`config.mk`:
```
export PLATFORM = asap7
export DESIGN_NAME = btb_assoc
export DESIGN_NICKNAME = d
export VERILOG_FILES = /design/src/rtl/btb_assoc.sv
export SDC_FILE = /design/constraint.sdc
export NUM_CORES = 2
export LEC_CHECK = 0
export BUFFER_PORTS_ARGS = -buffer_cell BUFx2_ASAP7_75t_R
export CORE_UTILIZATION = 55
export CORNER = TC
export DETAILED_ROUTE_END_ITERATION = 8
export PLACE_DENSITY = 0.74
export SETUP_SLACK_MARGIN = 5.0
export SLEW_MARGIN = 20
export SYNTH_ARGS = -nofsm -noshare
export SYNTH_HDL_FRONTEND = slang
export SYNTH_SLANG_ARGS = --single-unit
```
`constraint.sdc`:
```
# times in ps, capacitances in fF
create_clock -name clk -period 9810 [get_ports clk]
set_input_delay 2452.5 -clock clk [delete_from_list [all_inputs] [get_ports clk]]
set_output_delay 2452.5 -clock clk [all_outputs]
set_load 0.5 [all_outputs]
```
`src/rtl/btb_assoc.sv`:
```
// Set-associative branch target buffer with true-LRU replacement and saturating
// direction counters; combinational lookup with same-cycle update bypass.
module btb_assoc #(
    parameter int unsigned ADDR_W   = 32,
    parameter int unsigned NUM_SETS = 8,
    parameter int unsigned NUM_WAYS = 2,
    parameter int unsigned CTR_W    = 2
) (
    input  logic              clk,
    input  logic              rst,
    input  logic [ADDR_W-1:0] PC,
    input  logic              update,
    input  logic [ADDR_W-1:0] updatePC,
    input  logic [ADDR_W-1:0] updateTarget,
    input  logic              updateTaken,
    input  logic              flush,
    output logic              valid,
    output logic [ADDR_W-1:0] target,
    output logic              predictedTaken,
    output logic              evict
);

    localparam int unsigned IDX_W = $clog2(NUM_SETS);
    localparam int unsigned WAY_W = $clog2(NUM_WAYS);
    localparam int unsigned TAG_W = ADDR_W - IDX_W - 2;

    localparam logic [CTR_W-1:0] CTR_MAX = '1;
    localparam logic [CTR_W-1:0] CTR_WT  = CTR_W'(1 << (CTR_W - 1));
    localparam logic [CTR_W-1:0] CTR_WNT = CTR_W'((1 << (CTR_W - 1)) - 1);
    localparam logic [WAY_W-1:0] AGE_LRU = WAY_W'(NUM_WAYS - 1);

    logic              r_valid  [NUM_SETS][NUM_WAYS];
    logic [TAG_W-1:0]  r_tag    [NUM_SETS][NUM_WAYS];
    logic [ADDR_W-1:0] r_target [NUM_SETS][NUM_WAYS];
    logic [CTR_W-1:0]  r_ctr    [NUM_SETS][NUM_WAYS];
    logic [WAY_W-1:0]  r_age    [NUM_SETS][NUM_WAYS];

    logic [IDX_W-1:0]  w_lk_idx;
    logic [TAG_W-1:0]  w_lk_tag;
    logic [IDX_W-1:0]  w_up_idx;
    logic [TAG_W-1:0]  w_up_tag;

    logic              w_lk_hit;
    logic [ADDR_W-1:0] w_lk_target;
    logic [CTR_W-1:0]  w_lk_ctr;

    logic              w_up_hit;
    logic [WAY_W-1:0]  w_up_hit_way;
    logic              w_free_found;
    logic [WAY_W-1:0]  w_free_way;
    logic [WAY_W-1:0]  w_lru_way;
    logic [WAY_W-1:0]  w_way;
    logic [CTR_W-1:0]  w_old_ctr;
    logic [ADDR_W-1:0] w_old_target;
    logic [WAY_W-1:0]  w_touched_age;
    logic [CTR_W-1:0]  w_new_ctr;
    logic [ADDR_W-1:0] w_new_target;
    logic [WAY_W-1:0]  w_new_age [NUM_WAYS];
    logic              w_bypass;
    logic              w_unused;

    assign w_lk_idx = PC[IDX_W+1:2];
    assign w_lk_tag = PC[ADDR_W-1:IDX_W+2];
    assign w_up_idx = updatePC[IDX_W+1:2];
    assign w_up_tag = updatePC[ADDR_W-1:IDX_W+2];
    assign w_unused = ^{PC[1:0], updatePC[1:0]};

    // Fetch-side tag match across the indexed set
    always_comb begin
        w_lk_hit    = 1'b0;
        w_lk_target = '0;
        w_lk_ctr    = '0;
        for (int w = 0; w < NUM_WAYS; w++) begin
            if (r_valid[w_lk_idx][w] && (r_tag[w_lk_idx][w] == w_lk_tag)) begin
                w_lk_hit    = 1'b1;
                w_lk_target = r_target[w_lk_idx][w];
                w_lk_ctr    = r_ctr[w_lk_idx][w];
            end
        end
    end

    // Update-side way selection: hit way, else lowest free way, else LRU way
    always_comb begin
        w_up_hit     = 1'b0;
        w_up_hit_way = '0;
        w_free_found = 1'b0;
        w_free_way   = '0;
        w_lru_way    = '0;
        for (int w = NUM_WAYS - 1; w >= 0; w--) begin
            if (r_valid[w_up_idx][w] && (r_tag[w_up_idx][w] == w_up_tag)) begin
                w_up_hit     = 1'b1;
                w_up_hit_way = WAY_W'(w);
            end
            if (!r_valid[w_up_idx][w]) begin
                w_free_found = 1'b1;
                w_free_way   = WAY_W'(w);
            end
            if (r_age[w_up_idx][w] == AGE_LRU) begin
                w_lru_way = WAY_W'(w);
            end
        end
        if (w_up_hit) begin
            w_way = w_up_hit_way;
        end else if (w_free_found) begin
            w_way = w_free_way;
        end else begin
            w_way = w_lru_way;
        end
    end

    // Post-update entry contents and LRU ages for the touched set
    always_comb begin
        w_old_ctr     = r_ctr[w_up_idx][w_way];
        w_old_target  = r_target[w_up_idx][w_way];
        w_touched_age = r_age[w_up_idx][w_way];
        w_new_ctr     = updateTaken ? CTR_WT : CTR_WNT;
        w_new_target  = updateTarget;
        if (w_up_hit) begin
            if (updateTaken) begin
                w_new_ctr = (w_old_ctr == CTR_MAX) ? CTR_MAX : w_old_ctr + CTR_W'(1);
            end else begin
                w_new_ctr    = (w_old_ctr == '0) ? '0 : w_old_ctr - CTR_W'(1);
                w_new_target = w_old_target;
            end
        end
        for (int w = 0; w < NUM_WAYS; w++) begin
            w_new_age[w] = r_age[w_up_idx][w];
            if (WAY_W'(w) == w_way) begin
                w_new_age[w] = '0;
            end else if (r_age[w_up_idx][w] < w_touched_age) begin
                w_new_age[w] = r_age[w_up_idx][w] + WAY_W'(1);
            end
        end
    end

    assign w_bypass = update && !flush && (updatePC[ADDR_W-1:2] == PC[ADDR_W-1:2]);

    // Prediction outputs, with the in-flight update taking priority on a PC match
    always_comb begin
        valid          = 1'b0;
        target         = '0;
        predictedTaken = 1'b0;
        evict          = 1'b0;
        if (!rst) begin
            evict = update && !flush && !w_up_hit && !w_free_found;
            if (w_bypass) begin
                valid          = 1'b1;
                target         = w_new_target;
                predictedTaken = w_new_ctr[CTR_W-1];
            end else if (w_lk_hit) begin
                valid          = 1'b1;
                target         = w_lk_target;
                predictedTaken = w_lk_ctr[CTR_W-1];
            end
        end
    end

    // Entry and age storage; flush keeps targets/tags but clears everything else
    always_ff @(posedge clk or posedge rst) begin
        if (rst) begin
            for (int s = 0; s < NUM_SETS; s++) begin
                for (int w = 0; w < NUM_WAYS; w++) begin
                    r_valid[s][w]  <= 1'b0;
                    r_tag[s][w]    <= '0;
                    r_target[s][w] <= '0;
                    r_ctr[s][w]    <= '0;
                    r_age[s][w]    <= WAY_W'(w);
                end
            end
        end else if (flush) begin
            for (int s = 0; s < NUM_SETS; s++) begin
                for (int w = 0; w < NUM_WAYS; w++) begin
                    r_valid[s][w] <= 1'b0;
                    r_ctr[s][w]   <= '0;
                    r_age[s][w]   <= WAY_W'(w);
                end
            end
        end else if (update) begin
            r_valid[w_up_idx][w_way]  <= 1'b1;
            r_tag[w_up_idx][w_way]    <= w_up_tag;
            r_target[w_up_idx][w_way] <= w_new_target;
            r_ctr[w_up_idx][w_way]    <= w_new_ctr;
            for (int w = 0; w < NUM_WAYS; w++) begin
                r_age[w_up_idx][w] <= w_new_age[w];
            end
        end
    end

endmodule

```
Word level (Yosys, flattened, before mapping)

Index checks and enable logic that the tools add are counted.

Input bits: 101
Word-level logic and storage cells: 222
Register bits after elaboration: 1008
Output and inout port bits: 35

Mux-type cells: 104
Reduce and logical (&&, ||, !) cells: 16
Bitwise logic cells: 5
Equal/unequal tests: 6
Magnitude comparators: 7
Add/subtract/negate cells: 4

Operators by type and width:

| kind             | count |
|---|---|
| $bwmux W512      | 1 |
| $bwmux W432      | 1 |
| $mux W32         | 13 |
| $bmux W64 S3     | 2 |
| $bmux W54 S3     | 2 |
| $mux W64         | 5 |
| $mux W54         | 5 |
| $demux W64 S3    | 1 |
| $demux W54 S3    | 1 |
| $eq A27 B27 Y1   | 4 |
| $mux W16         | 4 |
| $mux W2          | 19 |
| $bwmux W16       | 2 |
| $bwmux W32       | 1 |
| $demux W32 S1    | 1 |
| $eq A30 B30 Y1   | 1 |
| $mux W1          | 28 |
| $demux W27 S1    | 1 |
| $mux W27         | 1 |
| $bmux W4 S3      | 2 |
| $mux W4          | 5 |
| $bmux W2 S3      | 3 |
| $demux W2 S3     | 3 |
| $or A16 B16 Y16  | 1 |
| 20 further kinds | 35 |

Depth between registers and ports, before layout

Word-level depth: 20
Gate-level depth with buffers: 20
Mapped depth without buffers: 12

Worst setup path after synthesis

No wires, ideal clock.

Kind: input -> output
Start: input port rst
End: output port target[24]
Buffers on the path: 0
Stages: 3
Setup slack: 1314.4 ps
Arrival time: 6043.0 ps
Required time: 7357.5 ps
Cells stage by stage: INVx1 -> AND3x1 -> AO32x1

Word-level cells in the longest chain between the ends: 1

Ends and longest elaborated chain:

| item        | RTL line | RTL |
|---|---|---|
| from (decl) | 10       | `input logic rst,` |
| $mux W32    | 144      | `if (!rst) begin` |
| to (decl)   | 18       | `output logic [ADDR_W-1:0] target,` |

No other way between the ends.

Final worst setup path

Start: input port updatePC[4]
End: output port target[28]

Word-level cells in the longest chain between the ends: 17
Elaborated cells on any way between the ends: 37
Those cells by class: 3 x eq/ne; 29 x mux; 2 x bitwise; 3 x reduce/logical

Ends and longest elaborated chain:

| item                                         | RTL line | RTL |
|---|---|---|
| from (decl)                                  | 13       | `input logic [ADDR_W-1:0] updatePC,` |
| $not A3 Y4 (implied by the code)             | -        |  |
| $bmux W54 S3                                 | 90       | `if (r_valid[w_up_idx][w] && (r_tag[w_up_idx][w] == w_up_tag)) begin` |
| $mux W54 (implied by the code) (2 in series) | 90       |  |
| $eq A27 B27 Y1                               | 90       |  |
| $logic_and A1 B1 Y1                          | 90       |  |
| $mux W1 (2 in series)                        | 90       |  |
| $mux W1                                      | 102      | `if (w_up_hit) begin` |
| $not A1 Y2 (implied by the code)             | 114      | `w_old_target = r_target[w_up_idx][w_way];` |
| $mux W32 (implied by the code) (3 in series) | 114      |  |
| $mux W32                                     | 119      | `if (updateTaken) begin` |
| $mux W32                                     | 118      | `if (w_up_hit) begin` |
| $mux W32 (*)                                 | 146      | `if (w_bypass) begin` |
| $mux W32 (*)                                 | 144      |  |

Mark *: on every way between the ends. The rest lies on a longest branch, timed or not. The select of a mux whose other input is x is not followed.

==> results by group <==
Status
  • Status: complete, but fails checks
  • Failing checks: max-slew violations

STA
  • Final worst path period need: 6047 ps
  • Final hold violations: 0
  • Skew final: 17.5 ps
  • Fin crit share: 0.616
  • Max Slew Vio Count: 13
  • WHS: 58.7 ps
  • Setup ws final: 3763 ps
  • Slew @ Worst Pin: 324 ps
  • Setup TNS: 0 ps
  • Max Clk Rate: 165 MHz
  • Slew headroom: -0.0128
  • RSZ-0062 raised after global routing: no
  • Endpoints failing setup: 0

Yosys
  • Synth Cell Area: 961 sq um
  • Asr flop ratio synth: 1.00
  • Register area share after synthesis: 0.397
  • Mean post-synth cell area: 0.139 sq um
  • Top FF cell, synth: DFFASRHQNx1
  • Seq cells post-synth: 1008
  • Yosys cell types: 48
  • Post-Syn Instances: 6915
  • Ys Warns: 1

Clock network
  • TritonCTS buffer count: 57
  • Root Driver: BUFx8
  • H-tree depth: 2
  • TritonCTS clock tree: built
  • Clock sink count: 1008
  • Post-CTS Setup Inserts: 0
  • CTS resizes: 0
  • Hold Buf Count CTS: 0
  • Max clock buf depth: 3
  • Worst-path clk slew: 17 ps
  • Skew-Pair Late Insertion Delay: 123 ps

Job
  • Max-Cap Viols: 0

Layout
  • Design area: 1010 sq um
  • Share of layout cells above drive strength 1: 0.339
  • Final core occ: 0.582
  • Synth-to-layout area growth: 5.06%
  • Final Non-Filler Cells: 7981
  • ANT cells: 0
  • Nets@finish: 7652

GRT
  • Total gr overflow: 0
  • GRT Util Overall: 0.184
  • Largest net degree at the start of global routing: 145
  • Vias in the first global route: 64.6k
  • First-pass GRT wire length: 42400 um

Setup path
  • Req. time, crit path: 7358 ps
  • Crit path kind: in2out
  • Element type at the critical path end: primary output
  • Worst path arrival time: 3594 ps
  • Crit path max fanout: 52
  • CP Launch Type: primary input

Floorplan
  • Die Span Y: 43.8 um
  • Die area: 1920 sq um
  • Core area: 1740 sq um
  • I/O Pins: 136
  • Rows: 154
  • Die X: 43.8 um
  • Initial core utilization: 0.554

Routing
  • Drt first pass iters: 5
  • Via/cell ratio: 9.53
  • DRC violations left: 0
  • First-iteration detailed-routing DRC count: 2342
  • Routed Antenna Nets: 0
  • Via count: 76.1k
  • Wire per inst: 3.79 um
  • Final WL: 30200 um

Worst hold path
  • Worst Hold Class: reg2reg

Power
  • Final Total Pwr: 0.370 mW
  • Max VDD drop: 198 uV
  • Power density over the cells: 366 nW/um^2
  • Leak: 729 nW

Placement
  • Final HPWL DP: 17100 um
  • Gpl congestion: 0.645
  • Inst Count DP: 7865
  • Post-DP Area: 983 sq um
  • Pre-CTS WS: 3838 ps
  • PortBufs: 131
-- synth_stat cells, types with 15 or more instances --
master          n  area, sq um
OAI22x1        35         5.10
NOR2x1        119         10.4
OA33x2         99         14.4
BUFx3         105         9.19
OR3x1         199         17.4
AOI21x1       497         58.0
AOI211x1      132         23.1
OA21x2        575         58.7
AO221x1        25         3.65
OAI21x1        94         11.0
OR5x1          17         1.98
NOR3x1         22         3.53
XNOR2x2        57         9.14
BUFx6f         26         3.79
AND2x2        614         53.7
OR4x1          38         3.88
AND4x1         51         5.21
AO22x1         15         1.97
AO21x1        322         28.2
INVx1         398         17.4
OA211x2       436         50.9
DFFASRHQNx1  1008          382
AND3x1         79         6.91
NAND2x1       855         74.8
AND5x1         32         3.73
BUFx2         541         39.4
AOI22x1        18         2.62
OR2x2         209         18.3
OA22x2        183         26.7
AO32x1         51         5.95
-- cells by family after synthesis --
kind of cell	after synthesis	share of synthesized area
compound gates	2498	0.305
simple gates	2243	0.209
buf+inv	1098	0.0775
flops	1008	0.397
xor+xnor	67	0.0112
other cells	1	0.0000455
-- cell usage in the layout (no fill, tap or decap), types with 135 or more instances in the layout --
cell type / n
TIEHIx1: 1008
BUFx2: 135
AOI21x1: 497
AND2x2: 614
AO21x1: 322
INVx1: 394
DFFASRHQNx1: 1008
OA211x2: 436
OR3x1: 199
OR2x2: 209
OA22x2: 183
OA21x2: 575
NAND2x1: 855
-- state kept, by name, summed over array words and instances (netlist names) --
signal and cells:
r_age 16, r_ctr 32, r_tag 432, r_target 512
r_valid 16
-- where the power goes --
group	internal (mW)	switching [mW]	leakage, nW	total, mW
clock	0.0480	0.0455	35.9	0.0935
combinational	0.0613	0.0546	503	0.116
sequential	0.140	0.0196	190	0.160
total	0.249	0.120	729	0.370
-- area by class of cell --
cell class                      count  area [sq um]
Fill cell                        8887           726
Multi-Input combinational cell   4808           505
Sequential cell                  1008           382
Tie cell                         1008          44.1
Timing Repair Buffer              267          26.2
Clock buffer                       88          22.3
Inverter                          401          17.8
Tap cell                          386          11.3
Clock inverter                     15          1.63
-- routing by layer --
metal	global-route usage	up-vias	routed length, um	share of wire
M6	0.000804	13	50	0.0017
M1	-	24400	-	-
M5	0.0462	57	1210	0.040
M3	0.378	8391	14700	0.49
M2	0.417	42400	8400	0.28
M4	0.0598	838	5840	0.19
M7	0.00136	-	26	0.00086
-- critical path: stages --
cell      delay [ps]
BUFx2             51
BUFx3             84
INVx2             69
BUFx3             71
AND2x2            87
OA211x2           77
AO221x1           35
XOR2x2            33
OR5x1             43
OR4x1             62
OA21x2            41
OR2x2             57
BUFx6f            46
AOI21x1          146
AOI211x1          50
BUFx2             33
-- path summary, 6_finish.rpt --
path | to | startpoint | cells past startpoint | slack (ps)
worst max-delay path | target[28] | updatePC[4] | 16 | 3763
worst min-delay path | r_age[7] | r_age[7] | 1 | 59
worst max register to register | r_target[282] | r_tag[129] | 14 | 8973
worst min register to register | r_age[7] | r_age[7] | 1 | 59
max in group asynchronous | r_tag[240] | rst | 6 | 6964
min in group asynchronous | r_valid[4] | rst | 2 | 2359
(Power assumes the default switching activity.)
